This design was run with modified .lib files in place of the original ASAP7 PDK's. Gate delays, capacitances and power were changed (see the excerpt below), so these are not the results of the original ASAP7. The PDK's .lef, .gds and wire RC files are unchanged.

File: config.mk
export PLATFORM = asap7
export DESIGN_NAME = seg7_display_sched
export DESIGN_NICKNAME = d
export VERILOG_FILES = /design/src/rtl/seg7_display_sched.sv
export SDC_FILE = /design/constraint.sdc
export NUM_CORES = 1
export LEC_CHECK = 0
export ABC_CLOCK_PERIOD_IN_PS = 410
export BC_NLDM_LIB_FILES = /design/modified/asap7sc7p5t_AO_RVT_FF_nldm_211120.lib /design/modified/asap7sc7p5t_INVBUF_RVT_FF_nldm_220122.lib /design/modified/asap7sc7p5t_OA_RVT_FF_nldm_211120.lib /design/modified/asap7sc7p5t_SIMPLE_RVT_FF_nldm_211120.lib /design/modified/asap7sc7p5t_SEQ_RVT_FF_nldm_220123.lib
export BUFFER_PORTS_ARGS = -buffer_cell BUFx2_ASAP7_75t_R
export CAP_MARGIN = 20
export CELL_PAD_IN_SITES_DETAIL_PLACEMENT = 0
export CELL_PAD_IN_SITES_GLOBAL_PLACEMENT = 2
export CORE_ASPECT_RATIO = 0.9
export CORE_MARGIN = 1
export CORE_UTILIZATION = 39
export CORNER = BC
export CTS_CLUSTER_SIZE = 8
export DETAILED_ROUTE_END_ITERATION = 12
export GPL_TIMING_DRIVEN = 0
export PLACE_DENSITY = 0.82
export SLEW_MARGIN = 15
export SYNTH_ARGS = -nofsm -noshare
export SYNTH_HDL_FRONTEND = slang
export SYNTH_SLANG_ARGS = --single-unit
File: constraint.sdc
# times in ps, capacitances in fF
create_clock -name clk -period 410 [get_ports clk]
set_clock_uncertainty 10 [all_clocks]
set_input_delay 82 -clock clk [delete_from_list [all_inputs] [get_ports clk]]
set_output_delay 82 -clock clk [all_outputs]
set_load 1 [all_outputs]
File: src/rtl/seg7_display_sched.sv
// Rotating three-source 16-bit binary to 5-digit BCD display scheduler (double dabble).
// Optional build macro SEG7_BLANK_LEADING_EN blanks leading zero digits with 4'hF.
module seg7_display_sched #(
    parameter int unsigned DWELL_CYCLES = 100_000_000
) (
    input  logic        clk,
    input  logic        resetn,
    input  logic [2:0]  src_valid,
    input  logic [47:0] src_value,
    input  logic        lock_en,
    input  logic [1:0]  lock_sel,
    output logic [31:0] disp_digits,
    output logic        disp_valid,
    output logic [1:0]  disp_src,
    output logic        busy
);

    localparam int unsigned CW = $clog2(DWELL_CYCLES + 1);
    localparam logic [CW-1:0] DWELL_RELOAD = CW'(DWELL_CYCLES - 1);

    typedef enum logic [1:0] {IDLE, LOAD, SHIFT, DONE} state_t;

    state_t         state_q, state_d;
    logic [47:0]    shadow_q;
    logic [2:0]     seen_q, pend_q, clr_pend;
    logic [1:0]     cur_q, cur_d, sel, cand, rot_idx, lock_idx;
    logic           rot_ok;
    logic [CW-1:0]  dwell_q, dwell_d;
    logic [35:0]    work_q, work_d;
    logic [3:0]     cnt_q, cnt_d;
    logic [31:0]    digits_q, digits_d;
    logic           dvalid_q, dvalid_d;
    logic [1:0]     dsrc_q, dsrc_d;

    function automatic logic [35:0] dabble_step(input logic [35:0] w);
        logic [19:0] bcd;
        bcd = w[35:16];
        for (int i = 0; i < 5; i++) begin
            if (bcd[4*i +: 4] >= 4'd5) bcd[4*i +: 4] = bcd[4*i +: 4] + 4'd3;
        end
        return {bcd[18:0], w[15:0], 1'b0};
    endfunction

    function automatic logic [31:0] format_digits(input logic [19:0] bcd);
        logic [31:0] r;
`ifdef SEG7_BLANK_LEADING_EN
        logic lead;
        r    = {12'hFFF, bcd};
        lead = 1'b1;
        // Digit 0 is never blanked so a zero value still shows "0".
        for (int i = 4; i >= 1; i--) begin
            if (lead && (bcd[4*i +: 4] == 4'd0)) r[4*i +: 4] = 4'hF;
            else lead = 1'b0;
        end
`else
        r = {12'h000, bcd};
`endif
        return r;
    endfunction

    always_comb begin
        state_d  = state_q;
        cur_d    = cur_q;
        dwell_d  = dwell_q;
        work_d   = work_q;
        cnt_d    = cnt_q;
        clr_pend = 3'b000;
        digits_d = digits_q;
        dvalid_d = 1'b0;
        dsrc_d   = dsrc_q;
        lock_idx = (lock_sel == 2'd3) ? 2'd0 : lock_sel;
        sel      = lock_en ? lock_idx : cur_q;
        cand     = cur_q;
        rot_ok   = 1'b0;
        rot_idx  = cur_q;
        // Walk offsets high to low so the nearest seen source in ascending order wins.
        for (int off = 2; off >= 1; off--) begin
            cand = 2'((32'(cur_q) + off) % 3);
            if (seen_q[cand]) begin
                rot_ok  = 1'b1;
                rot_idx = cand;
            end
        end

        case (state_q)
            IDLE: begin
                cur_d = sel;
                if (pend_q[sel]) begin
                    state_d = LOAD;
                    dwell_d = DWELL_RELOAD;
                end else if (dwell_q != '0) begin
                    dwell_d = dwell_q - CW'(1);
                end else if (!lock_en && rot_ok) begin
                    cur_d   = rot_idx;
                    state_d = LOAD;
                    dwell_d = DWELL_RELOAD;
                end else begin
                    dwell_d = DWELL_RELOAD;
                end
            end
            LOAD: begin
                work_d          = {20'd0, shadow_q[{cur_q, 4'b0000} +: 16]};
                clr_pend[cur_q] = 1'b1;
                cnt_d           = 4'd0;
                state_d         = SHIFT;
            end
            SHIFT: begin
                work_d = dabble_step(work_q);
                cnt_d  = cnt_q + 4'd1;
                if (cnt_q == 4'd15) begin
                    state_d  = DONE;
                    digits_d = format_digits(work_d[35:16]);
                    dvalid_d = 1'b1;
                    dsrc_d   = cur_q;
                end
            end
            DONE: state_d = IDLE;
            default: state_d = IDLE;
        endcase
    end

    always_ff @(posedge clk) begin
        if (!resetn) begin
            state_q  <= IDLE;
            shadow_q <= '0;
            seen_q   <= '0;
            pend_q   <= '0;
            cur_q    <= '0;
            dwell_q  <= '0;
            work_q   <= '0;
            cnt_q    <= '0;
            digits_q <= '0;
            dvalid_q <= 1'b0;
            dsrc_q   <= '0;
        end else begin
            state_q  <= state_d;
            cur_q    <= cur_d;
            dwell_q  <= dwell_d;
            work_q   <= work_d;
            cnt_q    <= cnt_d;
            digits_q <= digits_d;
            dvalid_q <= dvalid_d;
            dsrc_q   <= dsrc_d;
            seen_q   <= seen_q | src_valid;
            // A fresh strobe outranks the clear issued in LOAD.
            pend_q   <= (pend_q & ~clr_pend) | src_valid;
            for (int k = 0; k < 3; k++) begin
                if (src_valid[k]) shadow_q[16*k +: 16] <= src_value[16*k +: 16];
            end
        end
    end

    assign disp_digits = digits_q;
    assign disp_valid  = dvalid_q;
    assign disp_src    = dsrc_q;
    assign busy        = (state_q != IDLE);

endmodule

File: asap7_excerpts/config.mk
# Excerpt of asap7/config.mk
# The design's config.mk overrides what is set with ?=.
export DONT_USE_CELLS          = *x1p*_ASAP7* *xp*_ASAP7*
export DONT_USE_CELLS          += SDF* ICG*
export IO_PLACER_H             ?= M4
export IO_PLACER_V             ?= M5
export MIN_ROUTING_LAYER       ?= M2
export MIN_CLK_ROUTING_LAYER   ?= M4
export MAX_ROUTING_LAYER       ?= M7
File: asap7_excerpts/tech.lef
# Excerpt of asap7/lef/asap7_tech_1x_201209.lef
LAYER M1
  TYPE ROUTING ;
  DIRECTION VERTICAL ;
  PITCH 0.036 ;
  WIDTH 0.018 ;
END M1
LAYER M2
  TYPE ROUTING ;
  DIRECTION HORIZONTAL ;
  WIDTH 0.018 ;
  PITCH 0.045 0.036 ;
END M2
LAYER M3
  TYPE ROUTING ;
  DIRECTION VERTICAL ;
  PITCH 0.036 ;
  WIDTH 0.018 ;
END M3
LAYER M4
  TYPE ROUTING ;
  DIRECTION HORIZONTAL ;
  PITCH 0.048 ;
  WIDTH 0.024 ;
END M4
LAYER M5
  TYPE ROUTING ;
  DIRECTION VERTICAL ;
  PITCH 0.048 ;
  WIDTH 0.024 ;
END M5
LAYER M6
  TYPE ROUTING ;
  DIRECTION HORIZONTAL ;
  PITCH 0.064 ;
  WIDTH 0.032 ;
END M6
LAYER M7
  TYPE ROUTING ;
  DIRECTION VERTICAL ;
  PITCH 0.064 ;
  WIDTH 0.032 ;
  TYPE ROUTING ;
  DIRECTION VERTICAL ;
END M7
# Excerpt of asap7/lef/asap7sc7p5t_28_R_1x_220121a.lef
SITE asap7sc7p5t
  CLASS CORE ;
  SIZE 0.054 BY 0.270 ;
END asap7sc7p5t
File: asap7_excerpts/setRC.tcl
# Excerpt of asap7/setRC.tcl
# kohm/um and fF/um, for estimates until the routed wires are extracted.
set_layer_rc -layer M2 -resistance 4.62311E-02 -capacitance 1.84542E-01
set_layer_rc -layer M3 -resistance 3.63251E-02 -capacitance 1.53955E-01
set_layer_rc -layer M4 -resistance 2.03083E-02 -capacitance 1.89434E-01
set_layer_rc -layer M5 -resistance 1.93005E-02 -capacitance 1.71593E-01
set_layer_rc -layer M6 -resistance 1.18619E-02 -capacitance 1.76146E-01
set_layer_rc -layer M7 -resistance 1.25311E-02 -capacitance 1.47030E-01
set_wire_rc -signal -resistance 3.23151E-02 -capacitance 1.73323E-01
set_wire_rc -clock -resistance 5.13971E-02 -capacitance 1.44549E-01
File: asap7_excerpts/modified/cells.lib
/* modified .lib (not the original values) */
/* Excerpt of the modified library that the flow read. It holds, for a selection of cell families,
   the type with the most total area after synthesis of the first run. It also covers part of the
   worst setup path after synthesis of the first run. Some of that path's arcs have their delay
   table, with only the index points near the path's slews and loads. Where several tables fit an
   arc's edges, the slowest sets its delay; tables that set no delay on this path are left out. The
   other tables are samples, cut to their first index points. All files have the units and
   conditions of the first. Everything else is left out. */
/* /design/modified/asap7sc7p5t_AO_RVT_FF_nldm_211120.lib (modified) */
library (asap7sc7p5t_AO_RVT_FF_nldm_211120) {
  delay_model : table_lookup;
  capacitive_load_unit (1,ff);
  leakage_power_unit : "1pW";
  time_unit : "1ps";
  voltage_unit : "1V";
  input_threshold_pct_fall : 50;
  input_threshold_pct_rise : 50;
  nom_voltage : 0.77;
  output_threshold_pct_fall : 50;
  output_threshold_pct_rise : 50;
  slew_lower_threshold_pct_fall : 10;
  slew_lower_threshold_pct_rise : 10;
  slew_upper_threshold_pct_fall : 90;
  slew_upper_threshold_pct_rise : 90;
  lu_table_template (delay_template_7x7_x1) {
    variable_1 : input_net_transition;
    variable_2 : total_output_net_capacitance;
  }
  cell (AO21x1_ASAP7_75t_R) {
    area : 0.08748;
    leakage_power () {
      value : 60.6912;
    }
    pin (Y) {
      direction : output;
      function : "(A1 * A2) + (B)";
    }
    pin (A1) {
      direction : input;
      capacitance : 0.446406;
    }
    pin (A2) {
      direction : input;
      capacitance : 0.456605;
    }
    pin (B) {
      direction : input;
      capacitance : 0.456813;
    }
  }
  cell (AO221x2_ASAP7_75t_R) {
    area : 0.16038;
    pin (Y) {
      direction : output;
      function : "(A1 * A2) + (B1 * B2) + (C)";
      timing () {
        related_pin : "A2";
        timing_sense : positive_unate;
        timing_type : combinational;
        when : "(A1 * !B1 * !B2 * !C)";
        cell_rise (delay_template_7x7_x1) {
          index_1 ("10, 20");
          index_2 ("1.44, 2.88");
          values ( \
            "34.7784, 38.8644", \
            "37.5566, 41.6428" \
          );
        }
      }
    }
    pin (A1) {
      direction : input;
      capacitance : 0.37724;
    }
    pin (A2) {
      direction : input;
      capacitance : 0.352389;
    }
    pin (B1) {
      direction : input;
      capacitance : 0.410853;
    }
    pin (B2) {
      direction : input;
      capacitance : 0.386734;
    }
    pin (C) {
      direction : input;
      capacitance : 0.384479;
    }
  }
  cell (AO31x2_ASAP7_75t_R) {
    area : 0.23328;
    pin (Y) {
      direction : output;
      function : "(A1 * A2 * A3) + (B)";
      timing () {
        related_pin : "B";
        timing_sense : positive_unate;
        timing_type : combinational;
        when : "(A1 * A2 * !A3)";
        cell_rise (delay_template_7x7_x1) {
          index_1 ("10, 20");
          index_2 ("1.44, 2.88, 5.76");
          values ( \
            "26.3983, 30.3125, 36.9179", \
            "30.5087, 34.504, 41.1139" \
          );
        }
      }
    }
    pin (A1) {
      direction : input;
      capacitance : 0.890359;
    }
    pin (A2) {
      direction : input;
      capacitance : 0.833522;
    }
    pin (A3) {
      direction : input;
      capacitance : 0.826272;
    }
    pin (B) {
      direction : input;
      capacitance : 0.717099;
    }
  }
}
/* /design/modified/asap7sc7p5t_INVBUF_RVT_FF_nldm_220122.lib (modified) */
library (asap7sc7p5t_INVBUF_RVT_FF_nldm_211120) {
  lu_table_template (delay_template_7x7_x1) {
    variable_1 : input_net_transition;
    variable_2 : total_output_net_capacitance;
  }
  power_lut_template (power_template_7x7_x1) {
    variable_1 : input_transition_time;
    variable_2 : total_output_net_capacitance;
  }
  cell (BUFx2_ASAP7_75t_R) {
    area : 0.0729;
    leakage_power () {
      value : 86.9786;
    }
    pin (Y) {
      direction : output;
      function : "A";
      internal_power () {
        related_pin : "A";
        rise_power (power_template_7x7_x1) {
          index_1 ("5, 10");
          index_2 ("1.44, 2.88");
          values ( \
            "0.279381, 0.29213", \
            "0.271018, 0.28212" \
          );
        }
      }
    }
    pin (A) {
      direction : input;
      capacitance : 0.398159;
    }
  }
  cell (BUFx6f_ASAP7_75t_R) {
    area : 0.1458;
    pin (Y) {
      direction : output;
      function : "A";
      timing () {
        related_pin : "A";
        timing_sense : positive_unate;
        timing_type : combinational;
        cell_rise (delay_template_7x7_x1) {
          index_1 ("5, 10");
          index_2 ("2.88, 5.76, 11.52");
          values ( \
            "18.3345, 21.1204, 25.9379", \
            "20.9185, 23.6903, 28.466" \
          );
        }
        cell_fall (delay_template_7x7_x1) {
          index_1 ("5, 10");
          index_2 ("2.88, 5.76, 11.52, 23.04");
          values ( \
            "19.1258, 21.8005, 26.2953, 34.2688", \
            "21.9188, 24.5739, 29.1018, 37.0592" \
          );
        }
      }
    }
    pin (A) {
      direction : input;
      capacitance : 0.91988;
    }
  }
  cell (INVx1_ASAP7_75t_R) {
    area : 0.04374;
    leakage_power () {
      value : 35.5517;
    }
    pin (Y) {
      direction : output;
      function : "!A";
      timing () {
        related_pin : "A";
        timing_sense : negative_unate;
        timing_type : combinational;
        cell_rise (delay_template_7x7_x1) {
          index_1 ("5, 10");
          index_2 ("0.72, 1.44, 2.88");
          values ( \
            "5.40546, 7.46082, 11.4855", \
            "6.94372, 9.21103, 13.2176" \
          );
        }
      }
    }
    pin (A) {
      direction : input;
      capacitance : 0.512787;
    }
  }
}
/* /design/modified/asap7sc7p5t_OA_RVT_FF_nldm_211120.lib (modified) */
library (asap7sc7p5t_OA_RVT_FF_nldm_211120) {
  lu_table_template (delay_template_7x7_x1) {
    variable_1 : input_net_transition;
    variable_2 : total_output_net_capacitance;
  }
  power_lut_template (power_template_7x7_x1) {
    variable_1 : input_transition_time;
    variable_2 : total_output_net_capacitance;
  }
  cell (OA211x2_ASAP7_75t_R) {
    area : 0.11664;
    leakage_power () {
      value : 82.4025;
    }
    pin (Y) {
      direction : output;
      function : "(A1 * B * C) + (A2 * B * C)";
      timing () {
        related_pin : "B";
        timing_sense : positive_unate;
        timing_type : combinational;
        when : "(A1 * !A2 * C)";
        cell_rise (delay_template_7x7_x1) {
          index_1 ("40, 80");
          index_2 ("1.44, 2.88, 5.76");
          values ( \
            "25.4213, 28.2032, 32.8475", \
            "29.9262, 32.8009, 37.4991" \
          );
        }
      }
      internal_power () {
        related_pin : "C";
        when : "(!A1 * A2 * B)";
        rise_power (power_template_7x7_x1) {
          index_1 ("5, 10, 20");
          index_2 ("1.44, 2.88, 5.76");
          values ( \
            "0.256383, 0.263086, 0.273402", \
            "0.254006, 0.260481, 0.270886", \
            "0.251055, 0.256525, 0.259716" \
          );
        }
      }
    }
    pin (A1) {
      direction : input;
      capacitance : 0.38964;
    }
    pin (A2) {
      direction : input;
      capacitance : 0.410702;
    }
    pin (B) {
      direction : input;
      capacitance : 0.314652;
    }
    pin (C) {
      direction : input;
      capacitance : 0.322028;
    }
  }
}
/* /design/modified/asap7sc7p5t_SIMPLE_RVT_FF_nldm_211120.lib (modified) */
library (asap7sc7p5t_SIMPLE_RVT_FF_nldm_250407) {
  lu_table_template (delay_template_7x7) {
    variable_1 : input_net_transition;
    variable_2 : total_output_net_capacitance;
  }
  cell (AND2x2_ASAP7_75t_R) {
    area : 0.08748;
    cell_leakage_power : 111.495;
    leakage_power () {
      value : 111.495;
    }
    pin (Y) {
      direction : output;
      function : "(A * B)";
      timing () {
        related_pin : "A";
        timing_sense : positive_unate;
        timing_type : combinational;
        cell_rise (delay_template_7x7) {
          index_1 ("5, 10");
          index_2 ("1.44, 2.88, 5.76");
          values ( \
            "19.9373, 23.3512, 29.2401", \
            "21.2681, 24.6787, 30.5599" \
          );
        }
      }
    }
    pin (A) {
      direction : input;
      capacitance : 0.41849;
    }
    pin (B) {
      direction : input;
      capacitance : 0.426988;
    }
  }
  cell (NAND2x1_ASAP7_75t_R) {
    area : 0.08748;
    cell_leakage_power : 83.9762;
    leakage_power () {
      value : 83.9762;
    }
    pin (Y) {
      direction : output;
      function : "(!A) + (!B)";
      timing () {
        related_pin : "A";
        timing_sense : negative_unate;
        timing_type : combinational;
        cell_rise (delay_template_7x7) {
          index_1 ("5, 10");
          index_2 ("0.72, 1.44");
          values ( \
            "6.97945, 8.78148", \
            "8.45458, 10.2674" \
          );
        }
      }
    }
    pin (A) {
      direction : input;
      capacitance : 0.971082;
    }
    pin (B) {
      direction : input;
      capacitance : 0.972495;
    }
  }
  cell (NOR2x1_ASAP7_75t_R) {
    area : 0.08748;
    cell_leakage_power : 32.111;
    leakage_power () {
      value : 32.111;
    }
    pin (Y) {
      direction : output;
      function : "(!A * !B)";
    }
    pin (A) {
      direction : input;
      capacitance : 1.00228;
    }
    pin (B) {
      direction : input;
      capacitance : 1.01585;
    }
  }
  cell (NOR2x2_ASAP7_75t_R) {
    area : 0.1458;
    pin (Y) {
      direction : output;
      function : "(!A * !B)";
      timing () {
        related_pin : "B";
        timing_sense : negative_unate;
        timing_type : combinational;
        cell_rise (delay_template_7x7) {
          index_1 ("5, 10, 20");
          index_2 ("1.44, 2.88");
          values ( \
            "5.48114, 7.26256", \
            "6.73231, 8.62156", \
            "8.33177, 10.8343" \
          );
        }
      }
    }
    pin (A) {
      direction : input;
      capacitance : 1.93965;
    }
    pin (B) {
      direction : input;
      capacitance : 2.04845;
    }
  }
  cell (OR3x1_ASAP7_75t_R) {
    area : 0.08748;
    cell_leakage_power : 64.0699;
    leakage_power () {
      value : 64.0699;
    }
    pin (Y) {
      direction : output;
      function : "(A) + (B) + (C)";
      timing () {
        related_pin : "A";
        timing_sense : positive_unate;
        timing_type : combinational;
        cell_rise (delay_template_7x7) {
          index_1 ("5, 10");
          index_2 ("0.72, 1.44");
          values ( \
            "11.2836, 13.6347", \
            "12.8732, 15.2272" \
          );
        }
      }
    }
    pin (A) {
      direction : input;
      capacitance : 0.490271;
    }
    pin (B) {
      direction : input;
      capacitance : 0.45989;
    }
    pin (C) {
      direction : input;
      capacitance : 0.484701;
    }
  }
  cell (TIELOx1_ASAP7_75t_R) {
    area : 0.04374;
    cell_leakage_power : 1.46794;
    leakage_power () {
      value : 1.46794;
    }
    pin (L) {
      direction : output;
      function : "0";
    }
  }
  cell (XNOR2x2_ASAP7_75t_R) {
    area : 0.16038;
    cell_leakage_power : 146.647;
    leakage_power () {
      value : 146.647;
    }
    pin (Y) {
      direction : output;
      function : "(A * B) + (!A * !B)";
      timing () {
        related_pin : "A";
        timing_sense : non_unate;
        timing_type : combinational;
        cell_rise (delay_template_7x7) {
          index_1 ("5, 10");
          index_2 ("1.44, 2.88");
          values ( \
            "23.8456, 26.4531", \
            "25.1743, 27.788" \
          );
        }
      }
    }
    pin (A) {
      direction : input;
      capacitance : 0.898259;
    }
    pin (B) {
      direction : input;
      capacitance : 0.841902;
    }
  }
}
/* /design/modified/asap7sc7p5t_SEQ_RVT_FF_nldm_220123.lib (modified) */
library (asap7sc7p5t_SEQ_RVT_FF_nldm_220123) {
  lu_table_template (delay_template_7x7) {
    variable_1 : input_net_transition;
    variable_2 : total_output_net_capacitance;
  }
  power_lut_template (passive_power_template_7x1) {
    variable_1 : input_transition_time;
  }
  cell (DFFHQNx1_ASAP7_75t_R) {
    area : 0.2916;
    leakage_power () {
      value : 152.205;
    }
    pin (QN) {
      direction : output;
      function : "IQN";
      timing () {
        related_pin : "CLK";
        timing_sense : non_unate;
        timing_type : rising_edge;
        cell_rise (delay_template_7x7) {
          index_1 ("5, 10");
          index_2 ("0.72, 1.44, 2.88");
          values ( \
            "58.0584, 63.7883, 73.1566", \
            "60.7638, 66.4252, 75.8042" \
          );
        }
      }
    }
    pin (CLK) {
      direction : input;
      capacitance : 0.391508;
      internal_power () {
        when : "(!D * !QN)";
        fall_power (passive_power_template_7x1) {
          index_1 ("5, 10");
          values ( \
            "0.540154, 0.535794" \
          );
        }
      }
    }
    pin (D) {
      direction : input;
      capacitance : 0.466012;
    }
    ff (IQN,IQNN) {
      clocked_on : "CLK";
      next_state : "!D";
    }
  }
}
# results with the modified .lib
======== Yosys cells after proc, flatten, opt, wreduce, memory -nomap -nowiden ========
Cells that the tools add are included.
operators by class
  $add $sub $neg .......................... 9
  divide/modulo/power cells ............... 2
  order comparisons ....................... 10
  equal/unequal tests ..................... 9
  shift operators ......................... 1
  muxes and demuxes ....................... 33
  bitwise logic cells ..................... 4
  reduce and logical (&&, ||, !) cells .... 11
operator list
  operator                                                                              count
  36-bit case mux with 2 select lines                                                   1
  32-bit by 2-bit modulo with 32-bit output (second input constant)                     2
  27-bit two-way mux                                                                    2
  48-bit by 7-bit indexed part select with 16-bit output                                1
  27-bit nonzero test                                                                   1
  27-bit by 1-bit subtractor with 27-bit output (second input constant)                 1
  2-bit two-way mux                                                                     11
  4-bit by 3-bit greater-or-equal comparator with 1-bit output (second input constant)  5
  4-bit by 2-bit adder with 4-bit output (second input constant)                        4
  4-bit two-way mux                                                                     4
  2-bit by 3-bit less-than comparator with 1-bit output (second input constant)         4
  2-bit case mux with 4 select lines                                                    1
  4-bit case mux with 2 select lines                                                    1
  1-bit two-way mux                                                                     7
  1-bit binary-select mux with 2-bit select                                             3
  2-bit equality test (second input constant)                                           3
  3-bit two-way mux                                                                     2
  3-bit != test (second input constant)                                                 2
  3-bit bitwise OR                                                                      2
  2-bit AND reduction                                                                   3
  5-bit != test (second input constant)                                                 1
  4-bit by 1-bit adder with 4-bit output (second input constant)                        1
  4-bit equality test (second input constant)                                           1
  2-bit nonzero test                                                                    2
  other kinds (13)                                                                      14
storage, ports and cells
  bits in registers ....................... 148
  logic and storage cells ................. 92

======== Depth between registers and ports, before layout ========
Gate-level depths: netlist of the first run.
  word-level depth ........................ 11
  gate-level depth with buffers ........... 8

======== Worst setup path after synthesis of the first run ========
Ideal clock, no wire load.
  path type ............................... in2reg
  from .................................... input port lock_en
  to ...................................... register dwell_q[17]
  setup time .............................. 25.9 ps
  arrival ................................. 280.2 ps
  data required time ...................... 374.1 ps
  slack ................................... 93.9 ps
  cell stages on the path ................. 8
  path through ............................ BUFx6f NOR2x2 AO31x2 AO221x2 AOI21x1 AOI21x1 OA211x2 BUFx6f
between the ends
  longest elaborated chain between the ends .. 4
RTL lines
  element                                    line  text
  start, declared                            10    input logic lock_en,
  2-bit two-way mux                          72    sel = lock_en ? lock_idx : cur_q;
  1-bit binary-select mux with 2-bit select  88    if (pend_q[sel]) begin
  1-bit two-way mux (implied by the code)    88
  27-bit two-way mux                         88
  end signal, assigned                       138   dwell_q <= dwell_d;
  end, declared                              28    logic [CW-1:0] dwell_q, dwell_d;
No other way between the ends. The select of a mux whose other input is x is not followed.
A chain may end at the register's enable or synchronous reset.

======== Final worst setup path of the first run ========
  from .................................... register state_q[0]
  to ...................................... output port busy
between the ends
  longest elaborated chain between the ends .. 1
RTL lines
  element                 line  text
  start, declared         23    state_t state_q, state_d;
  start signal, assigned  136   state_q <= state_d;
  2-bit nonzero test      156   assign busy = (state_q != IDLE);
  end, declared           15    output logic busy
No other way between the ends.

======== Cells and area after synthesis of the first run, for the excerpt's cell types ========
cells by type
  cell                           count  area (sq um)
  DFFHQNx1                       148    43.157
  OA211x2                        89     10.381
  BUFx2                          132    9.623
  NAND2x1                        102    8.923
  AND2x2                         47     4.112
  XNOR2x2                        25     4.010
  AO21x1                         37     3.237
  INVx1                          64     2.799
  NOR2x1                         23     2.012
  OR3x1                          13     1.137
  BUFx6f                         6      0.875
  AO31x2                         2      0.467
  AO221x2                        1      0.160
  NOR2x2                         1      0.146
  TIELOx1                        1      0.044
  types not in the excerpt (26)  172    19.391
  total                          863    110.473

======== Cell delays on the worst setup path before layout of the first run ========
Ideal clock, no wire load.
start of the path
  path type ............................... in2reg
  arrival at the input port ............... 82.0 ps
arcs
  cell     arc      edge in and out  slew at the input (ps)  output load (fF)  arc delay (ps)  arrival at the output (ps)
  BUFx6f   A -> Y   fall -> fall     0.0                     6.65              19.7            101.7
  NOR2x2   B -> Y   fall -> rise     14.8                    2.75              9.5             111.2
  AO31x2   B -> Y   rise -> rise     16.0                    0.80              27.1            138.3
  AO221x2  A2 -> Y  rise -> rise     11.3                    2.63              38.5            176.8
  AOI21x1  A2 -> Y  rise -> fall     20.6                    4.47              23.5            200.4
  AOI21x1  B -> Y   fall -> rise     40.0                    3.82              36.5            236.9
  OA211x2  B -> Y   rise -> rise     47.7                    0.92              25.3            262.2
  BUFx6f   A -> Y   rise -> rise     9.0                     0.47              18.1            280.2
end of the path
  arrival ................................. 280.2 ps
  data required time ...................... 374.1 ps
  slack ................................... 93.9 ps

# results with the modified .lib
==> results of run 1 <==
-- Yosys cell counts (all sizes together) --
master and n:
DFFHQN 148, OA22 5, OA221 1, BUF 139, TIELO 1, INV 66, AND3 40, NAND2 102
OAI21 9, OA222 4, OR2 3, NAND3 3, OR5 1, AO32 2, OR4 2, OA21 46
AO221 4, AND5 2, OA211 89, AND2 47, AO22 11, XNOR2 26, AO21 37, OR3 13
AND4 11, AOI22 2, AOI21 14, NOR2 24, AOI211 5, OAI22 4, AO31 2
-- sequential cells by signal, indices dropped and copies added, names as in the netlist --
signal       cells
cnt_q            4
cur_q            2
disp_digits     20
disp_src         2
disp_valid       1
dwell_q         27
pend_q           3
seen_q           3
shadow_q        48
state_q          2
work_q          36
-- metal layers --
| metal | GRT usage | share of wire |
|---|---|---|
| M2 | 0.2032 | 0.45 |
| M3 | 0.1560 | 0.46 |
| M4 | 0.02617 | 0.069 |
| M5 | 0.01815 | 0.020 |
| M6 | 0 | 0 |
| M7 | 0 | 0 |
-- worst max-delay path: cells and delay by family, from the launching register on --
kind / cells / cell delay (ps)
buf+inv: 3 / 66
simple gates: 1 / 30
flops: 1 / 64
-- cell families (layout without fill, tap and decap cells) --
family / count (synthesis) / count (layout) / synth area share
compound gates: 235 / 235 / 0.2457
xor+xnor: 26 / 26 / 0.03788
buf+inv: 205 / 316 / 0.1225
flops: 148 / 148 / 0.3907
other cells: 1 / 12 / 0.0003959
simple gates: 248 / 248 / 0.2029
-- layout make-up --
class / instances / area, um2
clock inverter: 11 / 1.356
buffer: 139 / 10.59
tap: 116 / 3.383
fill: 1513 / 152.1
clock buffer: 21 / 3.835
multi-input combinational: 509 / 53.74
tie: 12 / 0.5249
inverter: 66 / 2.945
timing repair buffer: 79 / 5.759
sequential: 148 / 43.16
-- how the worst min path moves through the flow --
stage	startpoint	end	slack, ps
after global routing	src_value[0]	shadow_q[0]	3
after detailed placement	disp_digits[11]	disp_digits[11]	56
after floorplan	seen_q[0]	seen_q[0]	54
after CTS	src_valid[2]	pend_q[2]	6
final	src_value[25]	shadow_q[25]	10
after global placement	disp_digits[11]	disp_digits[11]	56
-- power breakdown --
group,switching [mW],internal [mW]
sequential,0.0418,0.463
clock,0.196,0.336
combinational,0.154,0.244
-- per-stage QoR --
step | util | setup WS (ps) | cells
floorplan | - | 93.92 | 874
global placement | 0.4325 | 68.79 | 1067
detailed placement | 0.4325 | 67.25 | 1067
CTS | 0.4517 | 56.62 | 1101
global route | 0.4517 | 45.96 | 1101
finish | 0.4517 | 61.80 | 1101
==> impl_metrics.tcl, run 1 <==
set metrics [dict create \
    fin_hold_ws_ps 9.880 \
    worstPathMaxFanout 7 \
    grt_setup_unrepaired "no" \
    path_clk_slew_ps 20 \
    required_ps 318 \
    maxSlewHeadroom 0.7703 \
    cts_tree "done" \
    ys_top_cells_by_area "DFFHQNx1 (39%), OA211x2 (9.4%), BUFx2 (8.7%)" \
    slew_viol_final 0 \
    hold_path_class "input pin to flop" \
    placed_area_um2 120.0 \
    synth.largest_area_cell "DFFHQNx1" \
    finalSetupTns_ps 0 \
    finalSetupViolCount 0 \
    r2r-start "dwell_q[0]" \
    vdd_drop_max_mv 3.228 \
    fin_crit_ps 348.2 \
    critPathLaunchType "flop" \
    die_x_um 19.74 \
    final_cell_mix "BUFx2 (211), DFFHQNx1 (148), NAND2x1 (102)" \
    grt_pass1_vias 6806 \
    maxCapViolations 0 \
    hpwl_um 1730 \
    clock_path_buffers 2 \
    cts_hold_buf 2 \
    grt_usage 0.08237 \
    cts_setup_buffers 0 \
    cp_slowest_cell "DFFHQNx1" \
    cts_resized 0 \
    wl_m3_um 1086 \
    die_y_um 17.97 \
    top_level_ports 92 \
    antenna_left 0 \
    hold_depth 3 \
    synth_area_per_cell_um2 0.1280 \
    clk_latency_ps 96 \
    gp_congestion 0.5391 \
    yosysSeqAreaShare 0.3907 \
    port_buffers 77 \
    crit_start "state_q[0]" \
    area_delta_synth_final_pct 13.41 \
    first_iter_violations 206 \
    grt_pass1_wl_um 3616 \
    final_common_cell "BUFx2" \
    final.period_utilization 0.8493 \
    numCtsBuffers 17 \
    synthesis.area_um2 110.5 \
    cts-htree-levels 4 \
    synth_top_area_share 0.3907 \
    fmax_mhz 2872 \
    dieArea_um2 354.6 \
    end_kind "output port" \
    wire_per_inst_um 2.148 \
    fp-row-count 58 \
    r2r-end "dwell_q[25]" \
    critPathMaxStageDelay_ps 64 \
    routedLengthm2_um 1066 \
    tightestPinTransition_ps 73.49 \
    crit_arrival_ps 256 \
    drc 0 \
    diodes 0 \
    synth-seq-cells 148 \
    dr_wl_m4_um 163 \
    fin_nets 1028 \
    routed_wirelength_um 2365 \
    cts-root-buf "BUFx4" \
    ys_warn_count 1 \
    grt_max_degree 17 \
    leakage_nw 79.33 \
    crit_path_end "busy" \
    status "completed" \
    start_util 0.3983 \
    r2r_setup_slack_ps 86 \
    crit_chain "BUFx3 -> AND2x2 -> INVx2 -> BUFx2" \
    power_density_nw_per_um2 11460 \
    synth_cells 863 \
    via_per_inst 6.852 \
    final_cell_area_um2 125.3 \
    hold_viol_final 0 \
    detailroute.via_count 7544 \
    core_area_um2 277.4 \
    power_mw 1.435 \
    drtPass1Iterations 4 \
    worstRegToRegCells 6 \
    overflow 0 \
    synth_cell_type_count 41 \
    critPathKind "flop to output port" \
    clock-sinks 148 \
    final_layout_size_suffix_gt1_frac 0.4873 \
]
No activity file was read; power rests on OpenSTA's default activity.
==> run 2: changes to the inputs <==
Settings changed: ABC_CLOCK_PERIOD_IN_PS 410 to 330.
Clock period 410 ps to 330 ps, I/O delays scaled along.
# results with the modified .lib
==> impl_metrics.tcl, run 2 (synthesized netlist as in run 1, its figures left out) <==
set metrics [dict create \
    status "completed" \
    hold_depth 6 \
    slew_viol_final 0 \
    cts_tree "done" \
    drc 0 \
    top_register "shadow_q" \
    r2r-end "dwell_q[15]" \
    cts-root-buf "BUFx4" \
    diodes 0 \
    hold_end "cur_q[1]" \
    maxSlewHeadroom 0.7750 \
    dieArea_um2 354.6 \
    reg.largest.list "shadow_q (48), work_q (36), dwell_q (27)" \
    path_clk_slew_ps 19 \
    final_cell_mix "BUFx2 (258), DFFHQNx1 (147), NAND2x1 (102)" \
    detailroute.via_count 7782 \
    maxCapViolations 0 \
    end_kind "flop" \
    final_common_cell "BUFx2" \
    min_from "lock_en" \
    fmax_mhz 3119 \
    finalSetupTns_ps 0 \
    critPathLaunchType "flop" \
    fin_hold_ws_ps 9.716 \
    critPathKind "flop to flop" \
    top_level_ports 92 \
    gp_congestion 0.5391 \
    final_cell_area_um2 129.7 \
    antenna_left 0 \
    first_iter_violations 199 \
    drtPass1Iterations 3 \
    grt_usage 0.08304 \
    grt_max_degree 17 \
    worstPathMaxFanout 7 \
    final.period_utilization 0.9716 \
    required_ps 403 \
    start_util 0.3983 \
    hold_path_class "input pin to flop" \
    die_y_um 17.97 \
    core_area_um2 277.4 \
    overflow 0 \
    numCtsBuffers 17 \
    wire_per_inst_um 2.060 \
    area_delta_synth_final_pct 17.41 \
    fillers 1508 \
    tightestPinTransition_ps 71.99 \
    final_layout_size_suffix_gt1_frac 0.5159 \
    finalSetupViolCount 0 \
    clock-sinks 148 \
    fin_crit_ps 320.6 \
    cts-htree-levels 4 \
    fp-row-count 58 \
    clk_latency_ps 96 \
    fin_nets 1082 \
    grt_pass1_vias 7014 \
    power_density_nw_per_um2 13970 \
    worstRegToRegCells 8 \
    vdd_drop_max_mv 4.014 \
    port_buffers 77 \
    hold_viol_final 0 \
    crit_arrival_ps 393 \
    leakage_nw 82.68 \
    via_per_inst 6.738 \
    clock_path_buffers 2 \
    routed_wirelength_um 2379 \
    grt_pass1_wl_um 3661 \
    placed_area_um2 120.0 \
    grt_setup_unrepaired "yes" \
    largest_reg_flops 48 \
    r2r-start "state_q[0]" \
    r2r_setup_slack_ps 9 \
    hpwl_um 1730 \
    die_x_um 19.74 \
]
-- run 2: area by class of cell --
| class | count | area, um2 | area share |
|---|---|---|---|
| buffer | 139 | 10.72 | 0.08262 |
| clock buffer | 21 | 3.835 | 0.02956 |
| clock inverter | 11 | 1.356 | 0.01045 |
| inverter | 66 | 2.974 | 0.02293 |
| multi-input combinational | 509 | 53.87 | 0.4154 |
| sequential | 148 | 43.17 | 0.3328 |
| tap | 116 | 3.383 | 0.02608 |
| tie | 12 | 0.5249 | 0.004047 |
| timing repair buffer | 133 | 9.871 | 0.07610 |
-- run 2: critical path, cell delays in order, from the launching register on --
cell and delay (ps):
DFFHQNx1 67, BUFx6f 28, AND2x4 23, BUFx6f 22, AND4x2 46, AND3x2 38
AND4x1 33, XNOR2x2 25, OA21x2 14
-- run 2: worst max path at each step --
stage / from / to / slack [ps]
detailed placement: state_q[1] / disp_digits[0] / 2
finish: state_q[0] / dwell_q[15] / 9
floorplan: dwell_q[0] / dwell_q[25] / 16
CTS: state_q[0] / busy / 2
global placement: state_q[1] / disp_digits[2] / 0.2
global route: cur_q[1] / dwell_q[11] / -3
-- run 2: per-layer routing --
metal | wire length [um] | global-route usage | part of all wire | up-vias
M7 | 0 | 0 | 0 | -
M6 | 0 | 0 | 0 | 0
M5 | 50 | 0.01862 | 0.021 | 0
M4 | 156 | 0.02595 | 0.066 | 69
M3 | 1099 | 0.1585 | 0.46 | 307
M2 | 1073 | 0.2035 | 0.45 | 4229
M1 | - | - | - | 3177
-- run 2: through the flow --
stage	util	cells	worst slack, ps	power (mW)
2_1_floorplan	-	874	16.03	1.063
3_3_place_gp	0.4325	1067	0.2136	1.140
3_5_place_dp	0.4325	1067	1.901	1.141
4_1_cts	0.4655	1152	1.837	1.811
5_1_grt	0.4676	1155	-2.587	1.874
6_report	0.4676	1155	9.362	1.812
-- run 2: power breakdown --
| part | leakage [nW] | total [mW] | switching, mW | internal, mW |
|---|---|---|---|---|
| sequential | 24.3 | 0.627 | 0.0515 | 0.576 |
| combinational | 53.8 | 0.524 | 0.196 | 0.327 |
| clock | 4.55 | 0.661 | 0.244 | 0.417 |
| total | 82.7 | 1.81 | 0.492 | 1.32 |
-- run 2: timing repair --
item	in CTS	in global routing
setup buffers	0	3
endpoints found under the hold margin	53	0
endpoints found under the setup margin	1	24
hold buffers	53	0
resized for setup	2	11
==> run 3: changes to the inputs <==
Settings changed: ABC_AREA from default to 1.
# results with the modified .lib
==> impl_metrics.tcl, run 3 <==
set metrics [dict create \
    status "completed" \
    fin_crit_ps 317.3 \
    synthFlopType "DFFHQNx1" \
    die_x_um 19.99 \
    fmax_mhz 3151 \
    final_cell_mix "BUFx2 (227), DFFHQNx1 (148), NAND2x1 (142)" \
    synth_cell_type_count 41 \
    grtUsagem3 0.1425 \
    final_common_cell "BUFx2" \
    hold_path_class "input pin to flop" \
    overflow 0 \
    final.period_utilization 0.9616 \
    r2r-start "state_q[1]" \
    diodes 0 \
    critPathLaunchType "flop" \
    drc 0 \
    crit_arrival_ps 241 \
    routed_wirelength_um 2215 \
    grt_use_m4 0.02184 \
    cp_slowest_cell "DFFHQNx1" \
    cpLargestDelayFamily "flip-flops" \
    required_ps 254 \
    cts-root-buf "BUFx4" \
    antenna_left 0 \
    min_from "src_value[44]" \
    fp-row-count 59 \
    grt_usage 0.07622 \
    ys_top_cells_by_area "DFFHQNx1 (38%), NAND2x1 (11%), OA211x2 (7.1%)" \
    synth_cells 905 \
    hpwl_um 1653 \
    crit_start "state_q[1]" \
    cts-htree-levels 4 \
    area_delta_synth_final_pct 17.10 \
    clock-sinks 148 \
    vdd_drop_max_mv 4.310 \
    clk_latency_ps 98 \
    wire_per_inst_um 1.846 \
    slew_viol_final 0 \
    crit_buf_inv 2 \
    synth_top_area_share 0.3799 \
    detailroute.via_count 7356 \
    use_m2 0.1898 \
    dieArea_um2 363.6 \
    drtPass1Iterations 3 \
    fin_cells 1200 \
    path_clk_slew_ps 21 \
    maxCapViolations 0 \
    synth_area_per_cell_um2 0.1255 \
    die_y_um 18.19 \
    critPathMaxStageDelay_ps 66 \
    first_iter_violations 90 \
    ys_warn_count 1 \
    final_layout_size_suffix_gt1_frac 0.4547 \
    top_usage_layer "M2" \
    grt_max_degree 17 \
    core_area_um2 285.6 \
    critPathKind "flop to output port" \
    reg.largest.list "shadow_q (48), work_q (36), dwell_q (27)" \
    port_buffers 79 \
    yosysSeqAreaShare 0.3799 \
    cts_tree "done" \
    largest_reg_flops 48 \
    via_per_inst 6.130 \
    fin_nets 1125 \
    power_density_nw_per_um2 15800 \
    gp_congestion 0.5331 \
    worstPathMaxFanout 7 \
    finalSetupTns_ps 0 \
    start_util 0.3977 \
    maxSlewHeadroom 0.7811 \
    synth-seq-cells 148 \
    synthArstFlopShare 0 \
    synthesis.area_um2 113.6 \
    hold_viol_final 0 \
    synth.largest_area_cell "DFFHQNx1" \
    synth_common_cells "DFFHQNx1 (148), NAND2x1 (142), INVx1 (112), BUFx2 (96), OA211x2 (69)" \
    grt_pass1_wl_um 3510 \
    clock_path_buffers 2 \
    leakage_nw 83.23 \
    finalSetupViolCount 0 \
    grt_pass1_vias 6896 \
    numCtsBuffers 17 \
    end_kind "output port" \
    yosysMostFrequentCell "DFFHQNx1" \
    top_level_ports 92 \
    dp_cells 1113 \
    top_register "shadow_q" \
    tightestPinTransition_ps 70.06 \
    crit_chain "BUFx6f -> NAND2x2 -> BUFx3" \
    grt_setup_unrepaired "no" \
]
==> run 3: changes by cell type in the layout (fill, tap and decap cells not counted), sizes merged, moves of 24 or more <==
cell	delta
AND2	-27
AND3	-37
INV	+68
NAND2	+46
NOR2	+37
OAI21	+27
XNOR2	-24
==> run 3: kinds of logic after synthesis <==
kind of cell,share of synthesized area
xor gates and xnor gates,0.03119
and+or+nand+nor,0.1988
other,0.0003851
buffers and inverters,0.1548
DFF,0.3799
AOI/OAI and AO/OA,0.2349
==> run 3: layer usage <==
metal	vias to the layer above	routed length, um
M6	0	0
M5	0	51
M7	-	0
M1	3149	-
M2	3922	1061
M4	54	116
M3	231	986
==> run 3: layout make-up <==
cell class                      instances  area [um2]
Fill cell                            1539       152.6
Multi-Input combinational cell        495       52.81
Sequential cell                       148       43.16
Buffer                                128       11.24
Timing Repair Buffer                  134       9.812
Inverter                              133       6.342
Tap cell                              118       3.441
Clock buffer                           17       3.368
Clock inverter                         15       2.318
Tie cell                               12      0.5249
==> run 3: through the flow <==
| stage | hold WS, ps | setup WS [ps] | power, mW | instance area (um2) | utilization |
|---|---|---|---|---|---|
| CTS | 0.1670 | 5.838 | 2.112 | 132.8 | 0.4648 |
| global route | 7.738 | 0.2790 | 2.185 | 133.0 | 0.4657 |
| floorplan | 51.96 | 80.59 | 1.359 | 114.1 | - |
| finish | 13.26 | 12.66 | 2.102 | 133.0 | 0.4657 |
| global placement | 52.92 | 54.92 | 1.465 | 123.3 | 0.4316 |
| detailed placement | 53.89 | 55.33 | 1.465 | 123.3 | 0.4316 |
==> run 3: worst paths after layout <==
kind | end | slack, ps | cells after the start
worst max-delay path | busy | 13 | 3
worst min-delay path | shadow_q[44] | 13 | 4
worst max register to register | work_q[29] | 48 | 10
worst min register to register | dwell_q[23] | 55 | 3
==> run 3: power breakdown <==
part	total [mW]	switching (mW)	leakage [nW]	internal, mW
Sequential	0.676	0.0642	24.2	0.612
Combinational	0.786	0.397	54.5	0.390
Clock	0.639	0.250	4.49	0.389
==> run 3: what timing repair did <==
action / in CTS / in global routing
gates resized for setup: 0 / 1
hold buffers: 52 / 1
setup buffers: 0 / 2
endpoints found under the hold margin: 53 / 1
setup endpoints to repair: 0 / 1
==> run 3: worst min-delay path, cell delays in order <==
cell and delay [ps]:
BUFx2 17, BUFx2 20, OA211x2 20, BUFx2 20
